==> config.mk <==
export PLATFORM = ihp-sg13g2
export DESIGN_NAME = input_conditioner
export DESIGN_NICKNAME = d
export VERILOG_FILES = /design/src/rtl/input_conditioner.sv
export SDC_FILE = /design/constraint.sdc
export NUM_CORES = 1
export LEC_CHECK = 0
export ABC_AREA = 1
export BUFFER_PORTS_ARGS = -buffer_cell sg13g2_buf_2
export CORE_ASPECT_RATIO = 0.75
export CORE_MARGIN = 18
export CORE_UTILIZATION = 50
export DETAILED_ROUTE_END_ITERATION = 10
export GPL_TIMING_DRIVEN = 0
export PLACE_DENSITY_LB_ADDON = 0.3
export SETUP_SLACK_MARGIN = 0.1
export SYNTH_ARGS = -nofsm -noshare
export SYNTH_HDL_FRONTEND = slang
export SYNTH_SLANG_ARGS = --single-unit
==> constraint.sdc <==
create_clock -name clk_i -period 2.05 [get_ports clk_i]
set_input_delay 0.3075 -clock clk_i [delete_from_list [all_inputs] [get_ports clk_i]]
set_output_delay 0.3075 -clock clk_i [all_outputs]
set_load 0.03 [all_outputs]
==> src/rtl/input_conditioner.sv <==
// Pad input front end: per-bit synchroniser, counter debouncer, registered rise/fall
// pulses and a sticky, acknowledgeable interrupt raised by masked rising edges.
module input_conditioner #(
   parameter int               WIDTH       = 17,
   parameter int               SYNC_STAGES = 2,
   parameter int               DB_CYCLES   = 250000,
   parameter logic [WIDTH-1:0] RST_VAL     = '0,
   parameter logic [WIDTH-1:0] IRQ_MASK    = 17'h10000
) (
   input  logic             clk_i,
   input  logic             arst_n_i,
   input  logic [WIDTH-1:0] raw_i,
   output logic [WIDTH-1:0] level_o,
   output logic [WIDTH-1:0] rise_o,
   output logic [WIDTH-1:0] fall_o,
   output logic             irq_o,
   input  logic             irq_ack_i
);

   localparam int            CW       = $clog2(DB_CYCLES + 1);
   localparam logic [CW-1:0] CNT_LAST = CW'(DB_CYCLES - 1);

   logic [WIDTH-1:0] sync_q [SYNC_STAGES];
   logic [WIDTH-1:0] sync_s;
   logic [CW-1:0]    cnt_q  [WIDTH];
   logic [CW-1:0]    cnt_d  [WIDTH];
   logic [WIDTH-1:0] level_q, level_d;
   logic [WIDTH-1:0] rise_q, rise_d;
   logic [WIDTH-1:0] fall_q, fall_d;
   logic             irq_q, irq_d;
   logic             irq_set;

   // Only the first stage ever looks at raw_i.
   always_ff @(posedge clk_i or negedge arst_n_i) begin
      if (!arst_n_i) begin
         for (int i = 0; i < SYNC_STAGES; i++) begin
            sync_q[i] <= RST_VAL;
         end
      end else begin
         sync_q[0] <= raw_i;
         for (int i = 1; i < SYNC_STAGES; i++) begin
            sync_q[i] <= sync_q[i-1];
         end
      end
   end

   assign sync_s = sync_q[SYNC_STAGES-1];

   always_comb begin
      level_d = level_q;
      for (int b = 0; b < WIDTH; b++) begin
         cnt_d[b] = '0;
         if (sync_s[b] != level_q[b]) begin
            if (cnt_q[b] == CNT_LAST) begin
               level_d[b] = sync_s[b];
            end else begin
               cnt_d[b] = cnt_q[b] + CW'(1);
            end
         end
      end
   end

   // Set has priority over ack so a rising edge coinciding with an ack is not lost.
   always_comb begin
      rise_d  = level_d & ~level_q;
      fall_d  = ~level_d & level_q;
      irq_set = |(rise_d & IRQ_MASK);
      irq_d   = irq_q;
      if (irq_set) begin
         irq_d = 1'b1;
      end else if (irq_ack_i) begin
         irq_d = 1'b0;
      end
   end

   always_ff @(posedge clk_i or negedge arst_n_i) begin
      if (!arst_n_i) begin
         for (int b = 0; b < WIDTH; b++) begin
            cnt_q[b] <= '0;
         end
         level_q <= RST_VAL;
         rise_q  <= '0;
         fall_q  <= '0;
         irq_q   <= 1'b0;
      end else begin
         for (int b = 0; b < WIDTH; b++) begin
            cnt_q[b] <= cnt_d[b];
         end
         level_q <= level_d;
         rise_q  <= rise_d;
         fall_q  <= fall_d;
         irq_q   <= irq_d;
      end
   end

   assign level_o = level_q;
   assign rise_o  = rise_q;
   assign fall_o  = fall_q;
   assign irq_o   = irq_q;

endmodule

======== Word level (Yosys, flattened, before mapping) ========
Index checks and enable logic that the tools add are counted.
word-level totals
  output and inout port bits .............. 52
  register bits ........................... 392
  word-level logic and storage cells ...... 149
  bits of input ports ..................... 20
operators by class
  equal/unequal tests ..................... 34
  bitwise logic cells ..................... 4
  add/sub/neg operators ................... 17
  reductions and logical operators ........ 1
  mux-type cells .......................... 70
operators by type and width
  cell                                            number
  two-way mux 18 bit                              34
  adder 18 x 1 -> 18 bit (second input constant)  17
  equality test 18 bit (second input constant)    17
  two-way mux 1 bit                               36
  bitwise AND 17 bit                              2
  inverter 17 bit                                 2
  inequality test 1 bit                           17
  nonzero test 2 bit                              1

======== Logic depth before layout (Yosys ltp) ========
Gate-level depths: netlist (run 1).
  depth after elaboration ................. 5
  depth in mapped cells ................... 11
  gate-level depth less buffers ........... 11

======== Least setup slack after synthesis (run 1) ========
No wires, ideal clock.
  path kind ............................... register to register
  start point ............................. register cnt_q[0] in the netlist's numbering
  end point ............................... register cnt_q[17] in the netlist's numbering
  data arrival time ....................... 1.306 ns
  cell stages (with the launch flop) ...... 10
  setup time .............................. 0.119 ns
  data required time ...................... 1.931 ns
  slack ................................... 0.625 ns
  cell sequence ........................... dfrbpq_1 -> nand2_2 -> nor3_2 -> nand4_1 -> nor3_2 -> nand4_1 -> nor4_2 -> nand3_1 -> nand2_1 -> nor2_1
RTL lines
  item                               RTL line  text
  from (decl)                        25        logic [CW-1:0] cnt_q [WIDTH];
  from (signal, indexed assignment)  87        cnt_q[b] <= cnt_d[b];

==> results of run 1 <==
final timing paths:
check	start	to	slack, ns	depth (start not counted)
worst max-delay path	cnt_q[270]	cnt_q[287]	0.30	10
worst min-delay path	raw_i[12]	sync_q[29]	0.12	1
worst max register to register	cnt_q[270]	cnt_q[287]	0.30	10
worst min register to register	sync_q[19]	sync_s[2]	0.19	0
max in group asynchronous	arst_n_i	cnt_q[88]	0.66	6
min in group asynchronous	arst_n_i	rise_o[9]	0.58	3
timing repair:
item / in CTS / in global routing
hold buffers: 0 / 0
endpoints found under the setup margin: 0 / 12
setup buffers: 0 / 13
per-layer routing:
metal / vias to the layer above / wire [um] / share of wire (%) / GRT usage (%)
Metal5: - / 0 / 0 / 0
Metal2: 5687 / 24200 / 54 / 16.9
Metal3: 69 / 20200 / 45 / 11.9
Metal1: 6838 / - / - / -
Metal4: 0 / 350 / 0.78 / 0
flip-flops by register name (all words and copies together), names as in the netlist:
signal / cells
rise_o: 17
level_o: 17
irq_o: 1
sync_s: 17
fall_o: 17
cnt_q: 306
sync_q: 17
cells by family (layout without fill, tap and decap cells):
kind of cell           after synthesis  after routing
AO/OA/AOI/OAI                       48             48
XOR/XNOR                            18             18
buffers and inverters              345            581
flip-flops                         392            392
AND/OR/NAND/NOR                   1067           1067
cells in the mapped netlist (5+ instances only):
cell        n  share of area, %
nor4_2      8              0.56
nand2b_1   23              0.67
nand4_1    65               2.3
nor3_2     49               2.6
and2_1      7              0.20
nor2b_1    34              0.98
nor4_1     34               1.2
nor3_1    284               8.2
buf_1      34              0.79
dfrbpq_1  392                61
inv_2       5              0.12
nand3b_1    7              0.28
nand3_1    23              0.67
nor2_1    363               8.4
inv_1     306               5.3
o21ai_1    28              0.81
nand2_2    15              0.52
and3_1      8              0.32
a21oi_1    20              0.58
nand2_1   139               3.2
xnor2_1    17              0.79
layout make-up:
type	instances	area [sq um]
timing repair buffer	171	1400
buffer	34	247
clock buffer	65	2950
multi-input combinational	1133	10200
fill	3204	26500
inverter	311	1700
sequential	392	19200
power by group through the flow:
stage	sequential, mW	combinational [mW]	clock, mW
floorplan	10.6	0.114	0
global placement	10.7	0.250	0
detailed placement	10.6	0.300	0
finish	10.5	0.296	6.80
CTS	10.5	0.302	6.91
global route	10.5	0.337	7.18
through the flow:
step	utilization, %	setup slack (ns)	TNS [ns]	std cells
after floorplan	-	0.625	0	1870
after global placement	51.4	-3.37	-1227.39	1941
after detailed placement	52.4	0.266	0	2028
after CTS	57.2	0.206	0	2093
after global routing	57.4	0.110	0	2106
final	57.4	0.299	0	2106
==> metrics.md, run 1 <==
| Metric | Value |
|---|---|
| Outcome | `completed` |
| # DRC | `0` |
| LEAKAGE | `between 1500 and 2000 nW` |
| Pre-antenna DRT Iters | `4` |
| Compound-Gate Fraction of Synth Area | `approximately 1.4%` |
| Min-delay worst type | `input port to flop` |
| Seq cells post-synth | `392` |
| CTS Sinks | `just under 400` |
| Design Area, Final | `0.0357 sq mm` |
| P_int | `15.1 mW` |
| Clock Path Buffers | `3` |
| Most common cell after layout, fill and taps aside | `dfrbpq_1` |
| Final Net Count | `roughly 2100` |
| Area Overhead vs Synth | `13.8%` |
| CP Launch Type | `flop` |
| Max-fanout violation count | `0` |
| HPWL Detailed | `roughly 32 mm` |
| Final ANT Viol Nets | `0` |
| Critical Path RT | `2.20 ns` |
| Mapped Area | `around 0.031 sq mm` |
| Worst hold margin | `about 0.12 ns` |
| Die W | `approximately 330 um` |
| Distinct cell type count after synthesis | `26` |
| Drt wl/cell | `around 21 um` |
| Overall via count from detail_route | `between 10000 and 15000` |
| Seq/Total Area, Yosys | `between 60% and 70%` |
| VDD IR max | `about 7.5 mV` |
| Total power | `17.6 mW` |
| NetSw | `2.46 mW` |
| Cells after Synth | `1870` |
| Pin count of the biggest net entering global routing | `9` |
| Synthesized Nets | `1890` |
| Post-CTS Resized | `0` |
| Gp weighted congestion | `0.495` |
| Worst path bufs/invs | `0` |
| Maxcap violations | `0` |
| Antenna Diode Count | `0` |
| Skew-Pair Late Insertion Delay | `0.28 ns` |
| Rows | `57` |
| Pwr Density | `492 mW/mm^2` |
| Final hold violations | `0` |
| CP Max Fanout | `6` |
| Ratio of cells with drive above 1 in the final layout | `between 10% and 20%` |
| Full die area | `0.0823 sq mm` |
| Clk pin slew, worst setup/hold paths | `0.02 ns` |
| Largest family of logic cells by synthesized area | `simple AND/OR/NAND/NOR gates` |
| Most frequent cells in the layout | `392 x dfrbpq_1, 363 x nor2_1, 306 x inv_1` |
| Die Span Y | `253 um` |
| Gr usage total | `7.08%` |
| Core Region | `0.0623 sq mm` |
| H-Tree Depth | `3` |
| Final setup vio count | `0` |
| Unrepaired setup endpoints after global routing | `false` |
| Crit-path slowest cell | `nand4_1` |
| Dpl cell area | `0.0326 sq mm` |
| Sequential share of power | `between 50% and 60%` |
| Critical Path, Cell by Cell | `nand2_2, nor3_2, nand4_1, nor3_2, nand4_1, nor3_2, nand3_1, nand2b_1, nand2_1, nor2_1` |
| CP peak stage delay | `0.27 ns` |
| Via density | `around 6` |
| PortBufs | `between 70 and 80` |
| Tap cell count | `0` |
| Gr ovfl total | `0` |
| Ys flop type | `dfrbpq_1` |
| Worst slew margin | `between 80 and 90%` |
| Critical path class | `flop to flop` |
| Clock power share | `approximately two fifths` |
| Multiplexer share of the synthesized area | `0%` |
| Clk_skew | `roughly 0.005 ns` |
| Logic pwr share | `roughly 1.7%` |
| DR iter-0 viols | `534` |
| Tmin final | `roughly 1.8 ns` |
| WL final | `about 45 mm` |
| Xor/xnor share of the synthesized area | `less than 1%` |
| First-pass GRT wire length | `75.3 mm` |
| CTS tree | `done` |
| CP delay by family, top | `simple AND/OR/NAND/NOR gates` |
| Setup crit end kind | `flop` |
| Tcrit/Tclk final | `a little under nine tenths` |
| Most used cell, CP | `nor3_2` |
| I/O Pins | `72` |
| Simple-gate share of the synthesized area | `between 30% and 40%` |
| Arr. time, crit path | `~1.9 ns` |
| Yosys warnings | `1` |
| Sw Ratio | `14.0%` |
| Vias in the first global route | `13052` |
| TritonCTS buffer count | `a little under 60` |
| Final number of max-transition violations | `0` |
| Post-Syn Area per Cell | `~17 sq um` |
| Slew of the pin with the lowest slew margin | `roughly 0.32 ns` |
| Initial antenna violation count | `0` |
| Initial core utilization | `50.4%` |
| Fmax | `between 0.5 and 0.6 GHz` |
| CTS root buf | `buf_16` |
(Power assumes the default switching activity.)
==> inputs of run 2 (changes only) <==
ABC_AREA = 0   (was 1)
RECOVER_POWER = 100   (was unset)
==> run 2 against run 1 <==
Against the previous run:
- first-iteration DRC count down 12%
- utilization down 0.84 points
- sequential share of layout area down 1.0 points
- critical path type unchanged
- critical endpoint is now cnt_q[16]
- largest cell class unchanged
- largest power group unchanged
==> metrics.md, run 2 <==
| Metric | Value |
|---|---|
| PortBufs | `71` |
| Die Span Y | `around 260 um` |
| Xor/xnor share of the synthesized area | `about 14%` |
| CP delay by family, top | `simple AND/OR/NAND/NOR gates` |
| GR Util Metal4 | `0%` |
| CP Launch Type | `flop` |
| CP Max Fanout | `8` |
| H-Tree Depth | `3` |
| Mapped Area | `0.0325 sq mm` |
| Critical path class | `flop to flop` |
| Metal2 Resource Use GR | `between 10% and 20%` |
| Top cells by count, synth | `392 x dfrbpq_1, 334 x nor2_1, 154 x xor2_1, 150 x xnor2_1, 112 x nand2_1` |
| Largest family of logic cells by synthesized area | `simple AND/OR/NAND/NOR gates` |
| Final setup vio count | `0` |
| CP peak stage delay | `around 0.58 ns` |
| Fmax | `between 0.6 and 0.7 GHz` |
| Synth top area cells | `dfrbpq_1 59%, nor2_1 7.5%, xor2_1 6.9%` |
| Gr ovfl total | `0` |
| Multi-input combinational cell area | `around 0.012 sq mm` |
| Unrepaired setup endpoints after global routing | `false` |
| HPWL Detailed | `31.6 mm` |
| Initial core utilization | `between 50% and 60%` |
| Share of the synthesized area in the top cell type | `about three fifths` |
| Vias in the first global route | `roughly 13000` |
| Seq cells post-synth | `just under 400` |
| Clk_skew | `a little under 0.006 ns` |
| Gp weighted congestion | `0.474` |
| FF/Latch Area | `roughly 0.019 sq mm` |
| Overall via count from detail_route | `~12000` |
| Setup crit end kind | `flop` |
| Clock Path Buffers | `3` |
| TritonCTS buffer count | `just under 60` |
| Rows | `between 50 and 60` |
| Most frequent cells in the layout | `392 x dfrbpq_1, 334 x nor2_1, 239 x buf_1` |
| Metal3 global-route usage | `between 10% and 20%` |
| CTS root buf | `buf_16` |
| Most common cell after layout, fill and taps aside | `dfrbpq_1` |
| Core Region | `roughly 0.064 sq mm` |
| VDD IR max | `7.64 mV` |
| Max reg flops | `306` |
| Cells after Synth | `between 1500 and 2000` |
| Simple-gate share of the synthesized area | `between 20% and 30%` |
| Final number of max-transition violations | `0` |
| Cell accounting for the most synthesized area | `dfrbpq_1` |
| Setup bufs post-CTS | `0` |
| First-pass GRT wire length | `74.1 mm` |
| Top reg by flops | `cnt_q` |
| CTS Sinks | `392` |
| Ys flop type | `dfrbpq_1` |
| Seq/Total Area, Yosys | `between 50% and 60%` |
| Post-Syn Area per Cell | `18.7 sq um` |
| Post-CTS Resized | `0` |
| Clk pin slew, worst setup/hold paths | `0.02 ns` |
| Arr. time, crit path | `about 1.8 ns` |
| Via density | `~6` |
| Drt wl/cell | `~22 um` |
| Distinct cell type count after synthesis | `29` |
| I/O Pins | `between 70 and 80` |
| Skew-Pair Late Insertion Delay | `0.28 ns` |
| LEAKAGE | `1960 nW` |
| Pwr Density | `approximately 480 mW/mm^2` |
| Max-fanout violation count | `0` |
| Final hold violations | `0` |
| WL final | `43.8 mm` |
| CTS tree | `done` |
| GR peak layer | `Metal2` |
| Pre-antenna DRT Iters | `4` |
| DR iter-0 viols | `470` |
| Pin count of the biggest net entering global routing | `9` |
| Full die area | `roughly 0.085 sq mm` |
| Final ANT Viol Nets | `0` |
| Setup TNS | `0 ns` |
| Tap cell count | `0` |
| Synthesized Nets | `about 1800` |
| Worst slew margin | `73.2%` |
| Critical Path RT | `around 2.2 ns` |
| Tcrit/Tclk final | `81.0%` |
| Critical Path, Cell by Cell | `nand4_1, buf_1, nor4_1, nand4_1, xor2_1, nor2_2` |
| Most frequent cell after synthesis | `dfrbpq_1` |
| Slew of the pin with the lowest slew margin | `approximately 0.67 ns` |
| # DRC | `0` |
| Hold-fix buffers, CTS | `0` |
| Antenna Diode Count | `0` |
| Total power | `about 18 mW` |
| Yosys warnings | `1` |
| Gr usage total | `under 10%` |
| Most used cell, CP | `nand4_1` |
| Worst path bufs/invs | `1` |
| Compound-Gate Fraction of Synth Area | `less than 1%` |
| Ratio of cells with drive above 1 in the final layout | `between 4 and 5%` |
| Outcome | `completed` |
| FILL cells | `3342` |
| Initial antenna violation count | `0` |
| Crit-path slowest cell | `nor4_1` |
| Final Net Count | `1978` |
| Area Overhead vs Synth | `12.2%` |
| Tmin final | `between 1.5 and 2 ns` |
| Die W | `~330 um` |
| Multiplexer share of the synthesized area | `0.0559%` |
| Min-delay worst type | `input port to flop` |
| Maxcap violations | `0` |
## run 2: final cells by class
type / instances / share of cell area [%]
Sequential cell: 392 / 52.8
Timing Repair Buffer: 161 / 3.28
Multi-Input combinational cell: 1162 / 32.6
Buffer: 97 / 2.01
Clock buffer: 65 / 8.10
Inverter: 86 / 1.29
## run 2: kinds of logic (layout without fill, tap and decap cells)
family,count (synthesis),count (layout)
simple gates,836,836
buf+inv,183,409
mux,1,1
xor+xnor,304,304
compound gates,21,21
flops,392,392
## run 2: power by group
part | total (mW) | internal, mW | switching [mW]
clock | 6.82 | 4.60 | 2.22
combinational | 0.303 | 0.0965 | 0.207
sequential | 10.5 | 10.5 | 0.0633
total | 17.7 | 15.2 | 2.49
## run 2: per-stage QoR
step                      std cells  util (%)  hold WS (ns)  setup WS (ns)  instance area [sq um]
after detailed placement       1898      52.4         0.184          0.329                  33800
after floorplan                1737         -         0.184          0.871                  32500
after global placement         1808      51.4         0.184          -3.35                  33100
after global routing           1963      56.5        0.0613          0.240                  36400
after CTS                      1963      57.0        0.0594          0.567                  36700
final                          1963      56.5         0.114          0.390                  36400
## run 2: path summary, 6_finish.rpt
path                             from          to  slack, ns  cells past startpoint
max                          cnt_q[2]   cnt_q[16]       0.39                      6
max reg2reg                  cnt_q[2]   cnt_q[16]       0.39                      6
min in group asynchronous    arst_n_i   sync_s[3]       0.62                      3
max in group asynchronous    arst_n_i  level_o[4]       0.64                      6
min reg2reg                sync_q[28]  sync_s[11]       0.19                      0
min                          raw_i[3]  sync_q[20]       0.11                      1
## run 2: layer usage
metal	up-vias	routed length [um]
Metal1	6418	-
Metal2	5275	23200
Metal3	68	20300
Metal4	2	239
Metal5	-	6
